`config.mk`:
```
export PLATFORM = ihp-sg13g2
export DESIGN_NAME = sram_rmw_ctrl
export DESIGN_NICKNAME = d
export VERILOG_FILES = /design/src/rtl/sram_rmw_ctrl.sv
export SDC_FILE = /design/constraint.sdc
export NUM_CORES = 1
export LEC_CHECK = 0
export CORE_MARGIN = 20
export CORE_UTILIZATION = 30
export CTS_CLUSTER_SIZE = 5
export DETAILED_ROUTE_END_ITERATION = 16
export DONT_BUFFER_PORTS = 1
export GPL_TIMING_DRIVEN = 0
export PLACE_DENSITY = 0.44
export SLEW_MARGIN = 20
export SYNTH_ARGS = -nofsm -noshare
export SYNTH_HDL_FRONTEND = slang
export SYNTH_SLANG_ARGS = --single-unit
```
`constraint.sdc`:
```
create_clock -name clk -period 1.7 [get_ports clk]
set_clock_uncertainty 0.1 [all_clocks]
set_input_delay 0.34 -clock clk [delete_from_list [all_inputs] [get_ports clk]]
set_output_delay 0.34 -clock clk [all_outputs]
set_load 0.05 [all_outputs]
```
`src/rtl/sram_rmw_ctrl.sv`:
```
// Request controller for a single-port OpenRAM RW macro: read, write, read-modify-write
// accumulate and clear-all, with a zero-fill sweep after reset.
module sram_rmw_ctrl #(
  parameter int DW       = 8,
  parameter int AW       = 9,
  parameter bit SATURATE = 1'b1
) (
  input  logic          clk,
  input  logic          rst,
  input  logic          req_valid_i,
  output logic          req_ready_o,
  input  logic [1:0]    req_op_i,
  input  logic [AW-1:0] req_addr_i,
  input  logic [DW-1:0] req_data_i,
  output logic          rsp_valid_o,
  output logic [DW-1:0] rsp_data_o,
  output logic          rsp_ovf_o,
  output logic          init_done_o,
  output logic          sram_csb0_o,
  output logic          sram_web0_o,
  output logic [AW-1:0] sram_addr0_o,
  output logic [DW-1:0] sram_din0_o,
  input  logic [DW-1:0] sram_dout0_i
);

  localparam logic [2:0] S_CLEAR    = 3'd0;
  localparam logic [2:0] S_IDLE     = 3'd1;
  localparam logic [2:0] S_RD_CMD   = 3'd2;
  localparam logic [2:0] S_RD_DATA  = 3'd3;
  localparam logic [2:0] S_WR_CMD   = 3'd4;
  localparam logic [2:0] S_ACC_CMD  = 3'd5;
  localparam logic [2:0] S_ACC_DATA = 3'd6;
  localparam logic [2:0] S_ACC_WR   = 3'd7;

  localparam logic [1:0] OP_RD  = 2'b00;
  localparam logic [1:0] OP_WR  = 2'b01;
  localparam logic [1:0] OP_ACC = 2'b10;

  localparam logic [AW:0] CNT_ONE = {{AW{1'b0}}, 1'b1};

  logic [2:0]    state_q, state_d;
  logic [AW:0]   cnt_q, cnt_d;
  logic [DW-1:0] addend_q, addend_d;
  logic [DW-1:0] acc_q, acc_d;
  logic          acc_ovf_q, acc_ovf_d;
  logic          ready_q, ready_d;
  logic          rsp_valid_q, rsp_valid_d;
  logic [DW-1:0] rsp_data_q, rsp_data_d;
  logic          rsp_ovf_q, rsp_ovf_d;
  logic          init_done_q, init_done_d;
  logic          csb_q, csb_d;
  logic          web_q, web_d;
  logic [AW-1:0] addr_q, addr_d;
  logic [DW-1:0] din_q, din_d;

  logic          accept;
  logic [DW:0]   sum;
  logic [DW-1:0] stored;

  // ready is only ever high in IDLE, so this is the whole accept condition
  assign accept = req_valid_i && ready_q;
  assign sum    = {1'b0, sram_dout0_i} + {1'b0, addend_q};
  assign stored = (sum[DW] && SATURATE) ? {DW{1'b1}} : sum[DW-1:0];

  always_comb begin
    state_d     = state_q;
    cnt_d       = cnt_q;
    addend_d    = addend_q;
    acc_d       = acc_q;
    acc_ovf_d   = acc_ovf_q;
    ready_d     = 1'b0;
    rsp_valid_d = 1'b0;
    rsp_data_d  = rsp_data_q;
    rsp_ovf_d   = rsp_ovf_q;
    init_done_d = init_done_q;
    csb_d       = 1'b1;
    web_d       = 1'b1;
    addr_d      = addr_q;
    din_d       = din_q;
    case (state_q)
      S_CLEAR: begin
        // counter MSB marks that all DEPTH words have been issued
        if (cnt_q[AW]) begin
          state_d     = S_IDLE;
          init_done_d = 1'b1;
          ready_d     = 1'b1;
        end else begin
          csb_d  = 1'b0;
          web_d  = 1'b0;
          addr_d = cnt_q[AW-1:0];
          din_d  = '0;
          cnt_d  = cnt_q + CNT_ONE;
        end
      end
      S_IDLE: begin
        ready_d = !accept;
        if (accept) begin
          addend_d = req_data_i;
          case (req_op_i)
            OP_RD: begin
              csb_d   = 1'b0;
              addr_d  = req_addr_i;
              state_d = S_RD_CMD;
            end
            OP_WR: begin
              csb_d   = 1'b0;
              web_d   = 1'b0;
              addr_d  = req_addr_i;
              din_d   = req_data_i;
              state_d = S_WR_CMD;
            end
            OP_ACC: begin
              csb_d   = 1'b0;
              addr_d  = req_addr_i;
              state_d = S_ACC_CMD;
            end
            default: begin
              cnt_d       = '0;
              init_done_d = 1'b0;
              state_d     = S_CLEAR;
            end
          endcase
        end
      end
      S_RD_CMD:  state_d = S_RD_DATA;
      S_RD_DATA: begin
        rsp_valid_d = 1'b1;
        rsp_data_d  = sram_dout0_i;
        rsp_ovf_d   = 1'b0;
        ready_d     = 1'b1;
        state_d     = S_IDLE;
      end
      S_WR_CMD: begin
        ready_d = 1'b1;
        state_d = S_IDLE;
      end
      S_ACC_CMD: state_d = S_ACC_DATA;
      S_ACC_DATA: begin
        csb_d     = 1'b0;
        web_d     = 1'b0;
        din_d     = stored;
        acc_d     = stored;
        acc_ovf_d = sum[DW];
        state_d   = S_ACC_WR;
      end
      S_ACC_WR: begin
        rsp_valid_d = 1'b1;
        rsp_data_d  = acc_q;
        rsp_ovf_d   = acc_ovf_q;
        ready_d     = 1'b1;
        state_d     = S_IDLE;
      end
      default: begin
        cnt_d       = '0;
        init_done_d = 1'b0;
        state_d     = S_CLEAR;
      end
    endcase
  end

  always_ff @(posedge clk) begin
    if (rst) begin
      state_q     <= S_CLEAR;
      cnt_q       <= '0;
      addend_q    <= '0;
      acc_q       <= '0;
      acc_ovf_q   <= 1'b0;
      ready_q     <= 1'b0;
      rsp_valid_q <= 1'b0;
      rsp_data_q  <= '0;
      rsp_ovf_q   <= 1'b0;
      init_done_q <= 1'b0;
      csb_q       <= 1'b1;
      web_q       <= 1'b1;
      addr_q      <= '0;
      din_q       <= '0;
    end else begin
      state_q     <= state_d;
      cnt_q       <= cnt_d;
      addend_q    <= addend_d;
      acc_q       <= acc_d;
      acc_ovf_q   <= acc_ovf_d;
      ready_q     <= ready_d;
      rsp_valid_q <= rsp_valid_d;
      rsp_data_q  <= rsp_data_d;
      rsp_ovf_q   <= rsp_ovf_d;
      init_done_q <= init_done_d;
      csb_q       <= csb_d;
      web_q       <= web_d;
      addr_q      <= addr_d;
      din_q       <= din_d;
    end
  end

  assign req_ready_o  = ready_q;
  assign rsp_valid_o  = rsp_valid_q;
  assign rsp_data_o   = rsp_data_q;
  assign rsp_ovf_o    = rsp_ovf_q;
  assign init_done_o  = init_done_q;
  assign sram_csb0_o  = csb_q;
  assign sram_web0_o  = web_q;
  assign sram_addr0_o = addr_q;
  assign sram_din0_o  = din_q;

endmodule

```
==> impl_summary.log, run 1 <==
[metrics] Area growth syn-to-layout: 24.7%
[metrics] count of endpoints failing setup in the final report: 0
[metrics] Max FO, Critical Path: 8
[metrics] sequential share of the synthesized area: 48.2%
[metrics] root buffer selected by CTS: sg13g2_buf_8
[metrics] fill cell instance count of the final layout: 1,281
[metrics] number of antenna repair diodes: 0
[metrics] global-route usage over all layers: 6.57%
[metrics] max frequency: 0.618 GHz
[metrics] Total Nets Final: 560
[metrics] number of synthesized register bits: 61
[metrics] Well Taps: 0
[metrics] total core area: 0.0201 sq mm
[metrics] Distinct cells, synth: 31
[metrics] max-capacitance violation count: 0
[metrics] post-route antenna net violation count: 0
[metrics] worst-margin pin slew: 0.510 ns
[metrics] Total Routed Length: 15,900 microns
[metrics] pins over their fanout limit: 1
[metrics] critical path required time: 1.78 ns
[metrics] outcome: finished with violations
[metrics] row cnt: 37
[metrics] CTS tree: built
[metrics] first-pass GRT wire length: 23,900 microns
[metrics] worst rel slew slack: 79.7%
[metrics] final weighted congestion in routability-driven placement: 0.513
[metrics] Pre-Repair DR Iteration Count: 4
[metrics] routed length per instance: 29.9 microns
[metrics] total of buffers placed on input and output ports: 0
[metrics] Tmin final: 1.62 ns
[metrics] effective utilization at floorplan: 30.9%
[metrics] worst setup path endpoint: cnt_q[4]
[metrics] Skew-Pair Late Insertion Delay: 0.30 ns
[metrics] dpl hpwl: 12,400 microns
[metrics] GRT Residual Overflow: 0
[metrics] setup total negative slack: 0 ns
[metrics] Via density: 6.00
[metrics] reg-to-reg critical path endpoint: cnt_q[4]
[metrics] Netlist Area Pre-Place: 0.00620 sq mm
[metrics] maximum number of pins on one net before global-route repair: 17
[metrics] failing checks: max-fanout violations
[metrics] total die area: 0.0338 sq mm
[metrics] number of placed I/O pins: 61
[metrics] gate count after technology mapping: 416
[metrics] class of the tightest hold or removal check: input pin to register
[metrics] cell area reported after detailed placement: 0.00680 sq mm
[metrics] Hold Fails Final Rpt: 0
[metrics] share of cells above drive strength 1: 9.60%
[metrics] TritonCTS Buffers: 17
[metrics] Post-Synthesis Mean Instance Area: 14.9 sq um
[metrics] worst reg2reg startpoint: state_q[1]
[metrics] number of antenna violations at the first check in global routing: 0
[metrics] number of global-route vias before repair: 3,306
[metrics] maximum level of the CTS H-tree: 4
[metrics] IR Drop Worst-Case VDD: 20.6 mV
[metrics] Register-to-Register Path Depth: 10
[metrics] CP endpoint kind: register
[metrics] number of buffers on the longest clock path: 2
[metrics] Residual DRC: 0
[metrics] number of sinks on the clock net: 61
[metrics] power density normalized to cell area: 735 mW/mm^2
[metrics] clock-pin slew on the worst setup and hold paths: 0.03 ns
[metrics] Pleak: 810 nW
[metrics] hold_buf cts: 0
[metrics] worst setup path category: register to register
[metrics] startpoint class of the critical path: register
[metrics] cell area after layout: 0.00773 sq mm
[metrics] launch point of the worst path: state_q[1]
[metrics] Chip Height: 184 microns
[metrics] number of DRC markers in iteration 0: 197
[metrics] unrepaired setup endpoints after global routing: false
[metrics] Yosys Warn Count: 1
[metrics] dominant synthesized flop cell: sg13g2_dfrbpq_1
[metrics] final number of max-transition violations: 0
[metrics] vias after detailed routing: 3,184
[metrics] final worst-path cycle share: 95.1%
[metrics] Die Span X: 184 microns
[metrics] worst reg2reg setup slack: 0.08 ns
[metrics] data arrival time of the critical path: 1.70 ns
-- where the power goes --
part	switching [mW]	internal, mW
registers	0.339	2.24
logic	0.696	0.439
clock network	0.565	1.41
-- per-stage QoR --
step | hold WS [ns] | setup slack, ns | utilization [%] | cells | power (mW)
after floorplan | 0.178 | 0.253 | - | 476 | 3.28
after CTS | 0.0408 | 0.0352 | 38.1 | 527 | 5.70
final | 0.0605 | 0.0826 | 38.5 | 531 | 5.69
after global routing | 0.0567 | 0.00455 | 38.5 | 531 | 5.95
after global placement | 0.189 | 0.0490 | 33.1 | 476 | 3.57
after detailed placement | 0.193 | -0.321 | 33.9 | 499 | 3.64
-- worst min-delay path by stage --
stage             startpoint  cells past startpoint     endpoint
6_report       req_data_i[6]                      2  addend_q[6]
5_1_grt        req_data_i[6]                      2  addend_q[6]
4_1_cts        req_data_i[7]                      2  addend_q[7]
3_5_place_dp        acc_q[7]                      2     acc_q[7]
3_3_place_gp        acc_q[0]                      2     acc_q[0]
2_1_floorplan       acc_q[0]                      2     acc_q[0]
-- routing by layer --
layer / track usage [%] / vias to the layer above / wire, microns
Metal1: - / 1656 / -
Metal2: 14.3 / 1482 / 7420
Metal4: 0 / 0 / 145
Metal5: 0 / - / 0
Metal3: 12.2 / 46 / 8300
-- cells in the final DEF (no fill, tap or decap), drive strengths merged --
cell type and count:
buf 79, inv 20, o21ai 27, mux2 2, nor2b 6, and3 2
dfrbpq 61, and4 2, a21oi 53, a21o 2, a22oi 13, tiehi 61
nor4 4, nand2b 3, xor2 4, xnor2 6, nor2 51, nand3 14
nand4 9, or2 3, a221oi 16, nor3 4, nand3b 3, and2 7
nand2 79
-- what timing repair did --
item | CTS | global route
endpoints found under the setup margin | 20 | 24
setup buffers | 9 | 4
pin swaps | 7 | 9
gates resized for setup | 8 | 16
-- sequential cells by signal, summed over array words and instances (netlist names), 3 cells and up --
name,flops
cnt_q,10
sram_addr0_o,9
acc_q,8
addend_q,8
rsp_data_o,8
sram_din0_o,8
state_q,3
-- worst max-delay path, cell delays in order, from the launching register on --
cell             delay, ns
sg13g2_dfrbpq_1       0.18
sg13g2_buf_8          0.07
sg13g2_buf_2          0.11
sg13g2_nor2_2         0.11
sg13g2_nand4_1        0.17
sg13g2_buf_2          0.13
sg13g2_buf_1          0.07
sg13g2_o21ai_1        0.26
sg13g2_o21ai_1        0.10
sg13g2_mux2_1         0.13
sg13g2_nor2b_1        0.07
-- cells in the mapped netlist, types with 6 or more instances --
master,count,area share [%]
sg13g2_nand2_1,78,9.1
sg13g2_dfrbpq_1,61,48
sg13g2_a21oi_1,52,7.6
sg13g2_nor2_1,50,5.9
sg13g2_o21ai_1,27,4.0
sg13g2_buf_1,17,2.0
sg13g2_inv_1,17,1.5
sg13g2_a221oi_1,16,3.7
sg13g2_nand3_1,14,2.0
sg13g2_a22oi_1,13,2.3
sg13g2_nand4_1,9,1.6
sg13g2_and2_1,7,1.0
sg13g2_nor2b_1,6,0.88
sg13g2_xnor2_1,6,1.4
-- kinds of logic after synthesis --
logic type | share of synthesized area [%]
AO/OA/AOI/OAI | 18.2
multiplexers | 0.585
flip-flops | 48.2
other | 0.117
AND/OR/NAND/NOR | 24.5
buffers and inverters | 6.00
XOR/XNOR | 2.34
-- area by class of cell --
cell class	instances	area (sq um)	area share, %
tie cells	61	443	5.73
repair buffers	36	318	4.11
plain buffers	26	279	3.61
clock buffers	17	749	9.69
inverters	17	92.5	1.20
multi-input cells	310	2850	36.8
flip-flops and latches	61	2990	38.6
clock inverters	3	16.3	0.211
No activity file was read; power rests on OpenSTA's default activity.
==> run 2, diff against run 1 <==
--- a/config.mk
+++ b/config.mk
@@ -12,6 +12,7 @@
 export DONT_BUFFER_PORTS = 1
 export GPL_TIMING_DRIVEN = 0
 export PLACE_DENSITY = 0.44
+export SETUP_SLACK_MARGIN = 0.4
 export SLEW_MARGIN = 20
 export SYNTH_ARGS = -nofsm -noshare
 export SYNTH_HDL_FRONTEND = slang
==> run 2 against run 1 <==
Against the previous run: the flow still finishes with violations (max-fanout violations); count of clock-buffer cells in the layout unchanged; utilization increased by 4.5 points; critical endpoint is now sram_din0_o[6]; combinational power is 50% higher.
==> impl_summary.log, run 2 (synthesized netlist as in run 1, its figures left out) <==
[metrics] final worst-path cycle share: 87.1% (-8.0 points)
[metrics] dpl hpwl: 12,400 microns (-0.27%)
[metrics] unrepaired setup endpoints after global routing: true
[metrics] Tmin final: 1.48 ns (-0.137 ns)
[metrics] data arrival time of the critical path: 1.54 ns (-0.16 ns)
[metrics] number of sinks on the clock net: 61 (unchanged)
[metrics] number of global-route vias before repair: 3,466 (+4.8%)
[metrics] number of buffers on the longest clock path: 2 (unchanged)
[metrics] effective utilization at floorplan: 30.9% (unchanged)
[metrics] Total Nets Final: 602 (+7.5%)
[metrics] share of cells above drive strength 1: 16.4% (+6.8 points)
[metrics] number of placed I/O pins: 61 (unchanged)
[metrics] TritonCTS Buffers: 17 (unchanged)
[metrics] Skew-Pair Late Insertion Delay: 0.29 ns (about the same)
[metrics] count of non-filler cells in the finished layout: 573 (+7.9%)
[metrics] total die area: 0.0338 sq mm (unchanged)
[metrics] number of antenna violations at the first check in global routing: 0 (unchanged)
[metrics] critical path required time: 1.76 ns (-0.02 ns)
[metrics] outcome: finished with violations
[metrics] root buffer selected by CTS: sg13g2_buf_8
[metrics] Well Taps: 0 (unchanged)
[metrics] clock-pin slew on the worst setup and hold paths: 0.03 ns (about the same)
[metrics] pre-CTS setup slack: -0.300 ns (+0.0209 ns)
[metrics] CP endpoint kind: register
[metrics] routed length per instance: 28.5 microns (-4.5%)
[metrics] vias after detailed routing: 3,360 (+5.5%)
[metrics] most frequent cells in the layout: sg13g2_nand2_1 (77), sg13g2_tiehi (61), sg13g2_dfrbpq_1 (56), sg13g2_buf_1 (54), sg13g2_a21oi_1 (46)
[metrics] final number of max-transition violations: 0 (unchanged)
[metrics] cell area after layout: 0.00863 sq mm (+12%)
[metrics] Pre-Repair DR Iteration Count: 4 (unchanged)
[metrics] Cell Count Post-Placement: 499 (unchanged)
[metrics] number of DRC markers in iteration 0: 235 (+19%)
[metrics] GRT Residual Overflow: 0 (unchanged)
[metrics] fill cell instance count of the final layout: 1,235 (-3.6%)
[metrics] number of antenna repair diodes: 0 (unchanged)
[metrics] Chip Height: 184 microns (unchanged)
[metrics] class of the tightest hold or removal check: input pin to register
[metrics] total core area: 0.0201 sq mm (unchanged)
[metrics] hold_buf cts: 0 (unchanged)
[metrics] total of buffers placed on input and output ports: 0 (unchanged)
[metrics] post-route antenna net violation count: 0 (unchanged)
[metrics] Hold Fails Final Rpt: 0 (unchanged)
[metrics] Die Span X: 184 microns (unchanged)
[metrics] multi-input logic area: 0.00293 sq mm (+3.1%)
[metrics] Pleak: 771 nW (-4.8%)
[metrics] Max FO, Critical Path: 7 (-1)
[metrics] maximum number of pins on one net before global-route repair: 17 (unchanged)
[metrics] row cnt: 37 (unchanged)
[metrics] Sequential cell area: 0.00300 sq mm (+0.30%)
[metrics] worst rel slew slack: 88.6% (+8.9 points)
[metrics] Area growth syn-to-layout: 39.3%
[metrics] Residual DRC: 0 (unchanged)
[metrics] Via density: 5.86 (-2.2%)
[metrics] worst-margin pin slew: 0.286 ns (-0.224 ns)
[metrics] global-route usage over all layers: 6.69% (+0.13 points)
[metrics] count of endpoints failing setup in the final report: 0 (unchanged)
[metrics] maximum level of the CTS H-tree: 4 (unchanged)
[metrics] Total Routed Length: 16,400 microns (+3.1%)
[metrics] setup total negative slack: 0 ns (unchanged)
[metrics] pins over their fanout limit: 1 (unchanged)
[metrics] commonest non-fill, non-tap cell in the layout: sg13g2_nand2_1
[metrics] flip-flop count of the largest register after layout: 10 (unchanged)
[metrics] first-pass GRT wire length: 24,800 microns (+3.6%)
[metrics] worst setup path category: register to register
[metrics] IR Drop Worst-Case VDD: 6.08 mV (-71%)
[metrics] max-capacitance violation count: 0 (unchanged)
[metrics] register bank with the most flops: cnt_q
[metrics] setup slack of the critical path after layout: 0.219 ns (+0.137 ns)
[metrics] power density normalized to cell area: 723 mW/mm^2 (-1.7%)
[metrics] failing checks: max-fanout violations
[metrics] final weighted congestion in routability-driven placement: 0.510 (-0.68%)
[metrics] cell area reported after detailed placement: 0.00680 sq mm (about the same)
[metrics] max frequency: 0.675 GHz (+9.2%)
[metrics] startpoint class of the critical path: register
[metrics] CTS tree: built
[run 2: worst max-delay path, stage by stage, from the launching register on]
cell and delay [ns]:
sg13g2_dfrbpq_2 0.19, sg13g2_nor2_1 0.14, sg13g2_o21ai_1 0.12, sg13g2_nand3b_1 0.06
sg13g2_buf_2 0.09, sg13g2_nand4_1 0.10, sg13g2_buf_4 0.11, sg13g2_buf_16 0.08
sg13g2_a221oi_1 0.23, sg13g2_a221oi_1 0.13
[run 2: report_power, final]
group          switching (mW)  internal [mW]
clock                   0.553           1.41
sequential              0.339           2.24
combinational           0.796          0.904
total                    1.69           4.55
[run 2: worst paths after layout]
check,start,endpoint,slack [ns],cells past startpoint
setup / recovery,addend_q[1],sram_din0_o[6],0.22,9
hold / removal,req_data_i[6],addend_q[6],0.06,2
setup reg to reg,addend_q[1],sram_din0_o[6],0.22,9
hold reg to reg,acc_q[2],acc_q[2],0.20,2
[run 2: per-stage QoR]
stage	util [%]	power [mW]	hold slack, ns
6_report	43.0	6.24	0.0588
5_1_grt	43.0	6.51	0.0519
3_3_place_gp	33.1	3.59	0.188
3_5_place_dp	33.9	3.64	0.192
2_1_floorplan	-	3.28	0.178
4_1_cts	41.5	6.17	0.0491
[run 2: what timing repair did]
item / 4_1_cts / 5_1_grt
endpoints found under the setup margin: 56 / 54
gates resized for setup: 77 / 29
pin swaps: 30 / 26
setup buffers: 38 / 16
[run 2: layout make-up]
| cell class | instances | area share, % |
|---|---|---|
| Clock inverter | 3 | 0.189 |
| Clock buffer | 17 | 8.68 |
| Tie cell | 61 | 5.13 |
| Timing Repair Buffer | 77 | 12.1 |
| Multi-Input combinational cell | 310 | 34.0 |
| Sequential cell | 61 | 34.7 |
| Inverter | 17 | 1.09 |
| Buffer | 27 | 4.10 |
[run 2: routing by layer]
metal   track usage (%)  wire length, microns  up-vias
Metal4                0                   502        2
Metal5                0                     2        -
Metal3             11.9                  8230       90
Metal2             15.2                  7610     1526
Metal1                -                     -     1742
